<file path="config.mk">
export PLATFORM = asap7
export DESIGN_NAME = word_byte_assembler
export DESIGN_NICKNAME = d
export VERILOG_FILES = /design/src/rtl/word_byte_assembler.sv
export SDC_FILE = /design/constraint.sdc
export NUM_CORES = 1
export LEC_CHECK = 0
export ABC_AREA = 1
export BUFFER_PORTS_ARGS = -buffer_cell BUFx3_ASAP7_75t_R
export CORE_UTILIZATION = 46
export CORNER = BC
export DETAILED_ROUTE_END_ITERATION = 10
export GPL_TIMING_DRIVEN = 1
export PLACE_DENSITY = 0.76
export SLEW_MARGIN = 15
export SYNTH_ARGS = -nofsm -noshare
export SYNTH_HDL_FRONTEND = slang
export SYNTH_SLANG_ARGS = --single-unit
</file>
<file path="constraint.sdc">
# times in ps, capacitances in fF
create_clock -name clk -period 310 [get_ports clk]
set_clock_uncertainty 10 [all_clocks]
set_input_delay 62 -clock clk [delete_from_list [all_inputs] [get_ports clk]]
set_output_delay 62 -clock clk [all_outputs]
set_load 3 [all_outputs]
</file>
<file path="src/rtl/word_byte_assembler.sv">
// Receive-side byte-to-word reassembler: packs a little-endian byte stream into
// WIDTH-bit words, closing a word early on in_last and zero-filling the unused bytes.
module word_byte_assembler #(
    parameter int WIDTH  = 32,
    parameter int NBYTES = WIDTH / 8,
    parameter int CW     = $clog2(NBYTES) + 1
) (
    input  logic             clk,
    input  logic             rst,
    input  logic             in_valid,
    output logic             in_ready,
    input  logic [7:0]       in_data,
    input  logic             in_last,
    output logic             out_valid,
    input  logic             out_ready,
    output logic [WIDTH-1:0] out_data,
    output logic [CW-1:0]    out_nbytes,
    output logic             out_last
);
    localparam int IW = $clog2(NBYTES);

    typedef logic [WIDTH-1:0] word_t;
    typedef enum logic {FILL = 1'b0, HOLD = 1'b1} state_t;

    state_t                 state_q, state_d;
    logic [IW-1:0]          idx_q, idx_d;
    logic [NBYTES-1:0][7:0] shadow_q, shadow_d;
    word_t                  out_data_q, out_data_d;
    logic [CW-1:0]          out_nbytes_q, out_nbytes_d;
    logic                   out_last_q, out_last_d;

    logic [NBYTES-1:0][7:0] load_bytes;
    logic                   byte_xfer;
    logic                   word_xfer;
    logic                   word_done;

    assign in_ready  = (state_q == FILL) || out_ready;
    assign byte_xfer = in_valid && in_ready;
    assign word_xfer = (state_q == HOLD) && out_ready;
    assign word_done = (idx_q == IW'(NBYTES - 1)) || in_last;

    // Word image for a load: shadow below idx, the arriving byte at idx, zeros above.
    generate
        for (genvar gi = 0; gi < NBYTES; gi++) begin : g_load
            assign load_bytes[gi] = (IW'(gi) == idx_q) ? in_data :
                                    (IW'(gi) <  idx_q) ? shadow_q[gi] : 8'h00;
        end
    endgenerate

    always_comb begin
        state_d      = state_q;
        idx_d        = idx_q;
        shadow_d     = shadow_q;
        out_data_d   = out_data_q;
        out_nbytes_d = out_nbytes_q;
        out_last_d   = out_last_q;
        case (state_q)
            FILL: begin
                if (byte_xfer) begin
                    if (word_done) begin
                        out_data_d   = load_bytes;
                        out_nbytes_d = CW'(idx_q) + CW'(1);
                        out_last_d   = in_last;
                        idx_d        = '0;
                        shadow_d     = '0;
                        state_d      = HOLD;
                    end else begin
                        shadow_d[idx_q] = in_data;
                        idx_d           = idx_q + IW'(1);
                    end
                end
            end
            HOLD: begin
                if (word_xfer) begin
                    shadow_d = '0;
                    idx_d    = '0;
                    state_d  = FILL;
                    if (byte_xfer) begin
                        // A lone in_last byte is itself a complete one-byte word.
                        if (in_last) begin
                            out_data_d   = {{(WIDTH - 8){1'b0}}, in_data};
                            out_nbytes_d = CW'(1);
                            out_last_d   = 1'b1;
                            state_d      = HOLD;
                        end else begin
                            shadow_d[0] = in_data;
                            idx_d       = IW'(1);
                        end
                    end
                end
            end
            default: state_d = FILL;
        endcase
    end

    always_ff @(posedge clk or posedge rst) begin
        if (rst) begin
            state_q      <= FILL;
            idx_q        <= '0;
            shadow_q     <= '0;
            out_data_q   <= '0;
            out_nbytes_q <= '0;
            out_last_q   <= 1'b0;
        end else begin
            state_q      <= state_d;
            idx_q        <= idx_d;
            shadow_q     <= shadow_d;
            out_data_q   <= out_data_d;
            out_nbytes_q <= out_nbytes_d;
            out_last_q   <= out_last_d;
        end
    end

    assign out_valid  = (state_q == HOLD);
    assign out_data   = out_data_q;
    assign out_nbytes = out_nbytes_q;
    assign out_last   = out_last_q;

endmodule

</file>
==> flow_summary_export.csv, run 1 <==
group,metric,value,unit
global_route,grt_overflow,0,
power,p_sw,0.706,mW
timing,report.final.hold_viol_count,0,
synthesis,syn_inst,383,
synthesis,synth_seq_cells,63,
clock_tree,cts_setup_buffers,0,
timing,fin_hold_ws,16.9,ps
floorplanning,ios,51,
power,seqPwrFrac,0.301,
floorplanning,fp.dieArea,164,µm²
power,power_frac_comb,0.534,
global_route,grt_max_degree,42,
critical_path,endpoint_kind,"flop",
critical_path,r2r-end,"out_data[17]$_DFFE_PP0P_",
placed_design,gp_congestion,0.552,
synthesis,avgSynthCellArea,0.140,µm²
route,wl,1.03,mm
timing,slew_viol_final,0,
cells_and_area,fin_cells,577,
timing,setup_slack,43.4,ps
power,p_clk_frac,0.165,
floorplanning,die_y,12.8,µm
clock_tree,insertion_delay,46,ps
clock_tree,cts_buffers,9,
route,detail_route.iter0.violations,69,
status,outcome,"completed",
timing,finalCriticalPeriod,267,ps
cells_and_area,areaGrowthSynthToFinish,18.9,%
clock_tree,cts_tree,"done",
critical_path,crit_type,"flop to flop",
power,power,1.48,mW
timing,setup_viol,0,
hold_path,hp-class,"input pin to flop",
timing,timing.final.crit_share,0.860,
floorplanning,die_width,12.8,µm
clock_tree,cts_sinks,63,
route,routed_via_density,6.32,
critical_path,critPathMaxFanout,19,
placed_design,dp_hpwl,761,µm
synthesis,yosys_warnings,1,
cells_and_area,finalNetCount,507,
floorplanning,design.core.area,113,µm²
timing,grt_setup_unrepaired,"no",
route,vias,3648,
global_route,grtUsagem4,0.0216,
route,drc,0,
synthesis,synth-seq-area-share,0.446,
placed_design,preCtsSetupSlack,48.4,ps
hold_path,hold_end,"shadow_q[3]$_DFFE_PP0P_",
clock_tree,path_clk_slew,17,ps
clock_tree,cts_buffer_depth,2,
global_route,use_m2,0.196,
placed_design,place_inst,561,
cells_and_area,drive_gt1_frac,0.190,
global_route,grt_pass1_vias,3361,
critical_path,rrSetupSlack,43,ps
floorplanning,rows,39,
floorplanning,start_util,0.474,
clock_tree,cts-root-buf,"BUFx4",
route,drtPass1Iterations,3,
cells_and_area,fillers,596,
timing,setup_tns,0,ps
global_route,m3_usage,0.152,
cells_and_area,antenna_cells,0,
hold_path,hold_depth,3,
cells_and_area,final_cell_area,63.7,µm²
critical_path,critPathRequiredTime,331,ps
synthesis,synth_area,53.6,µm²
power,p_int,0.778,mW
critical_path,ff2ff_path_depth,5,
placed_design,port-buffer-count,50,
power,ir_worst_vdd,8.10,mV
power,p_leak,29.0,nW
critical_path,startpoint_type,"flop",
global_route,busiest_layer,"M2",
timing,relSlewSlack,0.566,
route,detail_route.wl_per_cell,1.79,µm
cells_and_area,final_core_util,0.563,
critical_path,cp.arrival,288,ps
synthesis,ys_types,23,
global_route,grt_pass1_wl,1.68,mm
clock_tree,post_cts_resized,0,
global_route,track_usage,0.0804,
hold_path,worstHoldStart,"in_data[3]",
placed_design,placed_area,61.9,µm²
critical_path,reg2reg_from,"out_valid$_DFF_PP0_",
flow_run,cap_violations,0,
power,p_per_area,23300,mW/mm²
timing,worst_slew_pin_slew,139,ps
timing,fmax,3750,MHz
route,ant_nets,0,
clock_tree,htree_levels,3,
power,sw_frac_of_total,0.476,
clock_tree,ctsHoldBuffers,0,
## flip-flops by register name, indices dropped and copies added, names as in the netlist
| register | flops |
|---|---|
| out_nbytes | 3 |
| out_last | 1 |
| shadow_q | 24 |
| out_valid | 1 |
| out_data | 32 |
| idx_q | 2 |
## final cells by class
type,instances,area [µm²],share of cell area
Clock inverter,4,0.321,0.00503
Inverter,78,3.56,0.0558
Sequential cell,63,23.9,0.375
Timing Repair Buffer,56,5.02,0.0787
Multi-Input combinational cell,223,24.4,0.383
Tap cell,78,2.27,0.0357
Clock buffer,12,1.50,0.0236
Tie cell,63,2.76,0.0432
## placed cells by master, fill, tap and decap left out
cell type,instances
AND2x2,9
BUFx12,1
BUFx6f,2
OAI21x1,105
BUFx8,2
INVx2,3
NAND2x1,41
INVx3,2
INVx5,1
NOR2x1,5
BUFx3,54
AO21x1,4
NOR2x2,3
BUFx4,9
DFFASRHQNx1,63
INVx4,3
TIEHIx1,63
OA21x2,2
INVx1,73
AND3x1,9
AOI21x1,17
OR3x1,8
NAND2x2,4
OAI22x1,16
## cells in the mapped netlist
master       count  share of area
AND3x1           9          0.015
NAND2x1         41          0.067
BUFx2           10          0.014
DFFASRHQNx1     63           0.45
AO21x1           4         0.0065
BUFx3            5         0.0082
NOR2x1           5         0.0082
INVx1           74          0.060
OAI21x1        105           0.23
OAI22x1         16          0.044
OR3x1            8          0.013
AND2x2           9          0.015
NOR2x2           3         0.0082
BUFx12f          1         0.0049
TIEHIx1          1        0.00082
INVx4            1         0.0016
BUFx6f           1         0.0027
INVx2            2         0.0022
OA21x2           2         0.0038
NAND2x2          4          0.011
AOI21x1         17          0.037
BUFx4f           1         0.0022
INVx5            1         0.0019
## power groups by stage
stage | registers [mW] | clock network, mW | logic [mW]
final | 0.446 | 0.245 | 0.794
after global routing | 0.452 | 0.256 | 0.831
after CTS | 0.447 | 0.247 | 0.798
after detailed placement | 0.454 | 0 | 0.796
after global placement | 0.453 | 0 | 0.790
after floorplan | 0.440 | 0 | 0.651
## kinds of logic after synthesis
logic type | count (synthesis) | synth area share
buffers and inverters | 96 | 0.0977
AOI/OAI and AO/OA | 144 | 0.319
DFF | 63 | 0.446
and+or+nand+nor | 79 | 0.137
other | 1 | 0.000816
## worst max-delay path: stages, from the launching register on
cell and delay, ps:
DFFASRHQNx1 55, BUFx3 39, AOI21x1 48, NOR2x2 43, INVx5 26, OAI21x1 17
## how the worst max path moves through the flow
| stage | startpoint | endpoint | slack, ps | depth (start not counted) |
|---|---|---|---|---|
| 6_report | out_valid$_DFF_PP0_ | out_data[17]$_DFFE_PP0P_ | 43 | 5 |
| 5_1_grt | out_valid$_DFF_PP0_ | out_data[20]$_DFFE_PP0P_ | 33 | 5 |
| 4_1_cts | out_valid$_DFF_PP0_ | out_data[17]$_DFFE_PP0P_ | 45 | 5 |
| 3_5_place_dp | out_valid$_DFF_PP0_ | out_data[17]$_DFFE_PP0P_ | 48 | 5 |
| 3_3_place_gp | out_valid$_DFF_PP0_ | out_data[17]$_DFFE_PP0P_ | 54 | 5 |
| 2_1_floorplan | in_valid | shadow_q[16]$_DFFE_PP0P_ | 98 | 7 |
## layer usage
layer	vias up	share of wire	routed length, µm
M7	-	0	0
M6	0	0	0
M5	0	0.032	33
M4	44	0.092	95
M3	197	0.48	499
M2	2016	0.39	403
M1	1391	-	-
Note: power is estimated with default switching activity, not from simulation.
==> inputs of run 2 (changes only) <==
==> constraint.sdc (replaced) <==
# times in ps, capacitances in fF
create_clock -name clk -period 310 [get_ports clk]
set_clock_uncertainty 10 [all_clocks]
set_input_delay 31 -clock clk [delete_from_list [all_inputs] [get_ports clk]]
set_output_delay 31 -clock clk [all_outputs]
set_load 3 [all_outputs]
==> flow_summary_export.csv, run 2 (synthesis results as in run 1) <==
group,metric,value,unit
placed_design,place_inst,560,
floorplanning,rows,39,
timing,relSlewSlack,0.343,
power,p_per_area,23300,mW/mm²
global_route,grt_max_degree,64,
route,wl,1.04,mm
route,routed_via_density,6.27,
cells_and_area,final_cell_area,65.1,µm²
floorplanning,design.core.area,113,µm²
hold_path,hp-class,"input pin to flop",
cells_and_area,finalNetCount,524,
cells_and_area,antenna_cells,0,
critical_path,endpoint_kind,"flop",
route,m2Wirelength,395,µm
critical_path,cp_slowest_cell,"DFFASRHQNx1",
critical_path,critPathBufInv,2,
route,drc,0,
critical_path,cp.arrival,289,ps
clock_tree,path_clk_slew,17,ps
cells_and_area,fillers,612,
timing,worst_slew_pin_slew,210,ps
floorplanning,ios,51,
power,ir_worst_vdd,8.27,mV
critical_path,reg2reg_from,"out_valid$_DFF_PP0_",
power,p_int,0.817,mW
cells_and_area,layout_commonest_cell,"OAI21x1",
global_route,grt_pass1_wl,1.73,mm
power,p_clk_frac,0.179,
clock_tree,cts-root-buf,"BUFx4",
route,vias,3727,
flow_run,cap_violations,0,
placed_design,port-buffer-count,50,
power,p_sw,0.701,mW
power,power_frac_comb,0.527,
power,sw_frac_of_total,0.462,
cells_and_area,drive_gt1_frac,0.217,
timing,setup_slack,42.4,ps
timing,fmax,3740,MHz
route,ant_nets,0,
clock_tree,insertion_delay,46,ps
timing,finalCriticalPeriod,268,ps
critical_path,critPathMaxFanout,19,
clock_tree,cts_buffers,9,
timing,grt_setup_unrepaired,"no",
floorplanning,die_y,12.8,µm
timing,timing.final.crit_share,0.863,
floorplanning,start_util,0.474,
status,outcome,"completed",
placed_design,preCtsSetupSlack,49.4,ps
critical_path,crit_type,"flop to flop",
critical_path,cpPeakStageDelay,55,ps
hold_path,worstHoldStart,"out_ready",
placed_design,gp_congestion,0.552,
route,wl_m3,493,µm
route,m4_length,114,µm
placed_design,placed_area,61.8,µm²
critical_path,critPathTopFamily,"compound AO/OA/AOI/OAI gates",
timing,report.final.hold_viol_count,0,
critical_path,critPathLaunch,"out_valid$_DFF_PP0_",
cells_and_area,fin_cells,594,
global_route,track_usage,0.0825,
placed_design,dp_hpwl,743,µm
route,detail_route.iter0.violations,53,
timing,fin_hold_ws,5.77,ps
floorplanning,die_width,12.8,µm
route,top_layer,"M5",
critical_path,critPathRequiredTime,331,ps
clock_tree,post_cts_resized,0,
cells_and_area,final_cell_mix,"OAI21x1 (105), INVx1 (73), DFFASRHQNx1 (63), TIEHIx1 (63), BUFx3 (54)",
clock_tree,htree_levels,3,
timing,setup_viol,0,
critical_path,path_cells,"BUFx3 -> AOI21x1 -> NOR2x2 -> INVx5 -> OAI21x1",
timing,slew_viol_final,0,
clock_tree,cts_tree,"done",
power,seqPwrFrac,0.294,
route,drtPass1Iterations,4,
timing,setup_tns,0,ps
cells_and_area,areaGrowthSynthToFinish,21.5,%
cells_and_area,largest_register_ffs,32,
global_route,grt_overflow,0,
global_route,grt_pass1_vias,3502,
clock_tree,cts_buffer_depth,2,
clock_tree,cts_sinks,63,
power,p_leak,29.9,nW
floorplanning,fp.dieArea,164,µm²
route,detail_route.wl_per_cell,1.75,µm
critical_path,startpoint_type,"flop",
-- run 2: cell types whose count changed in the layout (fill, tap and decap cells not counted), sizes merged --
cell  change
BUF      +20
INV       -3
-- run 2: worst register-to-register path: stages (launching register included) --
cell,delay (ps)
DFFASRHQNx1,55
BUFx3,39
AOI21x1,51
NOR2x2,44
INVx5,28
OAI21x1,25
-- run 2: timing repair --
| item | in CTS | in global routing |
|---|---|---|
| endpoints found under the hold margin | 12 | 1 |
| setup endpoints to repair | 0 | 0 |
| setup buffers | 0 | 0 |
| hold buffers | 17 | 1 |
-- run 2: cell type report --
class,count,area [µm²],area share
timing repair buffer,73,6.18,0.0949
sequential,63,23.9,0.367
clock buffer,15,1.98,0.0304
tap,78,2.27,0.0349
multi-input combinational,223,24.4,0.375
tie,63,2.76,0.0423
clock inverter,1,0.0729,0.00112
inverter,78,3.56,0.0546
-- run 2: per-layer routing --
layer | vias to the layer above | global-route usage
M2 | 2041 | 0.200
M5 | 0 | 0.0273
M1 | 1425 | -
M6 | 0 | 0
M3 | 219 | 0.151
M7 | - | 0
M4 | 42 | 0.0291
-- run 2: worst paths after layout --
check	end	slack (ps)	cells after the start
worst min register to register	out_data[30]$_DFFE_PP0P_	28	1
worst min-delay path	out_valid$_DFF_PP0_	6	4
max in group asynchronous	shadow_q[22]$_DFFE_PP0P_	232	2
worst max-delay path	out_data[20]$_DFFE_PP0P_	42	5
worst max register to register	out_data[20]$_DFFE_PP0P_	42	5
min in group asynchronous	out_data[0]$_DFFE_PP0P_	14	2
-- run 2: power by group through the flow --
stage,clock network (mW),registers [mW],logic [mW]
2_1_floorplan,0,0.440,0.651
3_3_place_gp,0,0.453,0.789
3_5_place_dp,0,0.454,0.795
4_1_cts,0.274,0.447,0.801
5_1_grt,0.284,0.452,0.837
6_report,0.271,0.447,0.800
-- run 2: metrics by stage --
| stage | power (mW) | util |
|---|---|---|
| 2_1_floorplan | 1.09 | - |
| 3_3_place_gp | 1.24 | 0.546 |
| 3_5_place_dp | 1.25 | 0.546 |
| 4_1_cts | 1.52 | 0.575 |
| 5_1_grt | 1.57 | 0.576 |
| 6_report | 1.52 | 0.576 |
==> inputs of run 3 (changes only) <==
CORE_UTILIZATION = 45   (was 46)
CTS_CLUSTER_SIZE = 20   (was default)
PLACE_DENSITY = 0.75   (was 0.76)
==> flow_summary_export.csv, run 3 (synthesis results as in run 1) <==
group,metric,value,unit
hold_path,hold_depth,3,
status,outcome,"completed",
power,power,1.51,mW
clock_tree,cts-root-buf,"BUFx4",
critical_path,path_cells,"NOR2x2 -> AOI21x1 -> BUFx3 -> OAI21x1 -> OAI21x1",
floorplanning,rows,40,
hold_path,hp-class,"input pin to flop",
placed_design,place_inst,561,
hold_path,worstHoldStart,"in_last",
floorplanning,design.core.area,117,µm²
flow_run,cap_violations,0,
cells_and_area,fillers,625,
cells_and_area,areaGrowthSynthToFinish,21.3,%
cells_and_area,finalNetCount,523,
critical_path,critPathMaxFanout,26,
critical_path,critPathTopFamily,"flip-flops",
route,m2Wirelength,385,µm
route,wl,1.06,mm
critical_path,cp.depth,5,
route,routed_via_density,6.32,
critical_path,cp_slowest_cell,"DFFASRHQNx1",
timing,timing.final.crit_share,0.802,
clock_tree,htree_levels,3,
global_route,track_usage,0.0827,
route,detail_route.wl_per_cell,1.78,µm
route,m4_length,121,µm
clock_tree,path_clk_slew,17,ps
cells_and_area,largest_register_ffs,32,
global_route,grt_pass1_vias,3521,
critical_path,worst_path_most_repeated_cell,"OAI21x1",
route,vias,3760,
cells_and_area,antenna_cells,0,
clock_tree,cts_sinks,63,
critical_path,critPathLaunch,"idx_q[0]$_DFFE_PP0P_",
floorplanning,ios,51,
critical_path,cpPeakStageDelay,85,ps
timing,fmax,4020,MHz
placed_design,gp_congestion,0.548,
clock_tree,cts_buffers,9,
placed_design,port-buffer-count,50,
timing,slew_viol_final,0,
floorplanning,die_width,12.9,µm
critical_path,reg2reg_from,"idx_q[0]$_DFFE_PP0P_",
critical_path,critPathRequiredTime,332,ps
timing,setup_tns,0,ps
route,drtPass1Iterations,3,
critical_path,critPathBufInv,1,
cells_and_area,layout_commonest_cell,"OAI21x1",
timing,grt_setup_unrepaired,"no",
timing,report.final.hold_viol_count,0,
critical_path,startpoint_type,"flop",
route,ant_nets,0,
critical_path,crit_type,"flop to flop",
floorplanning,die_y,12.9,µm
global_route,grt_max_degree,64,
route,wl_m3,518,µm
cells_and_area,drive_gt1_frac,0.216,
power,ir_worst_vdd,8.92,mV
clock_tree,cts_buffer_depth,2,
cells_and_area,final_cell_mix,"OAI21x1 (105), INVx1 (73), DFFASRHQNx1 (63), TIEHIx1 (63), BUFx3 (54)",
clock_tree,insertion_delay,46,ps
global_route,grt_overflow,0,
floorplanning,start_util,0.457,
timing,finalCriticalPeriod,249,ps
global_route,grt_pass1_wl,1.74,mm
critical_path,ff2ff_path_depth,5,
cells_and_area,fin_cells,595,
power,p_per_area,23200,mW/mm²
critical_path,endpoint_kind,"flop",
clock_tree,cts_setup_buffers,0,
timing,relSlewSlack,0.349,
route,detail_route.iter0.violations,72,
critical_path,cp.arrival,271,ps
clock_tree,cts_tree,"done",
timing,setup_viol,0,
route,drc,0,
timing,worst_slew_pin_slew,208,ps
floorplanning,fp.dieArea,167,µm²
power,p_leak,29.8,nW
placed_design,dp_hpwl,772,µm
==> run 3: area by class of cell <==
class                   instances  area, µm²  share of cell area
inverters                      78       3.56              0.0547
well taps                      80       2.33              0.0359
clock inverters                 3      0.262             0.00404
flip-flops and latches         63       23.9               0.367
multi-input cells             223       24.4               0.376
tie cells                      63       2.76              0.0424
clock buffers                  13       1.74              0.0267
repair buffers                 72       6.04              0.0929
==> run 3: worst reg2reg max path, delay by kind of cell (launching register included) <==
family	cells	stage delay (ps)
flops	1	85
simple gates	1	40
buf+inv	1	44
compound gates	3	55
==> run 3: stage by stage <==
stage,instance area [µm²],hold slack [ps],utilization,setup WS [ps]
floorplan,56.3,20.6,-,103
global placement,61.7,27.8,0.526,68.5
detailed placement,61.7,28.1,0.526,64.9
CTS,65.0,1.57,0.554,61.4
global route,65.0,1.61,0.554,56.0
finish,65.0,2.64,0.554,61.5
==> run 3: routing by layer <==
layer,global-route usage,vias up,share of wire
M5,0.0296,0,0.033
M7,0,-,0
M4,0.0219,39,0.11
M2,0.196,2071,0.36
M3,0.160,227,0.49
M1,-,1423,-
M6,0,0,0
==> run 3: power breakdown <==
group,leakage (nW),switching [mW],internal [mW]
sequential,6.62,0.0667,0.391
clock,1.64,0.117,0.147
combinational,21.5,0.522,0.261
==> run 3: repair_timing <==
item	4_1_cts	5_1_grt
gates resized for setup	0	0
hold buffers	18	0
endpoints found under the hold margin	14	0
==> run 3: worst paths after layout <==
path | to | slack, ps
worst max-delay path | out_data[22]$_DFFE_PP0P_ | 61
worst min-delay path | out_valid$_DFF_PP0_ | 3
worst max register to register | out_data[22]$_DFFE_PP0P_ | 61
worst min register to register | out_data[26]$_DFFE_PP0P_ | 28
max in group asynchronous | out_data[30]$_DFFE_PP0P_ | 232
min in group asynchronous | out_data[23]$_DFFE_PP0P_ | 18
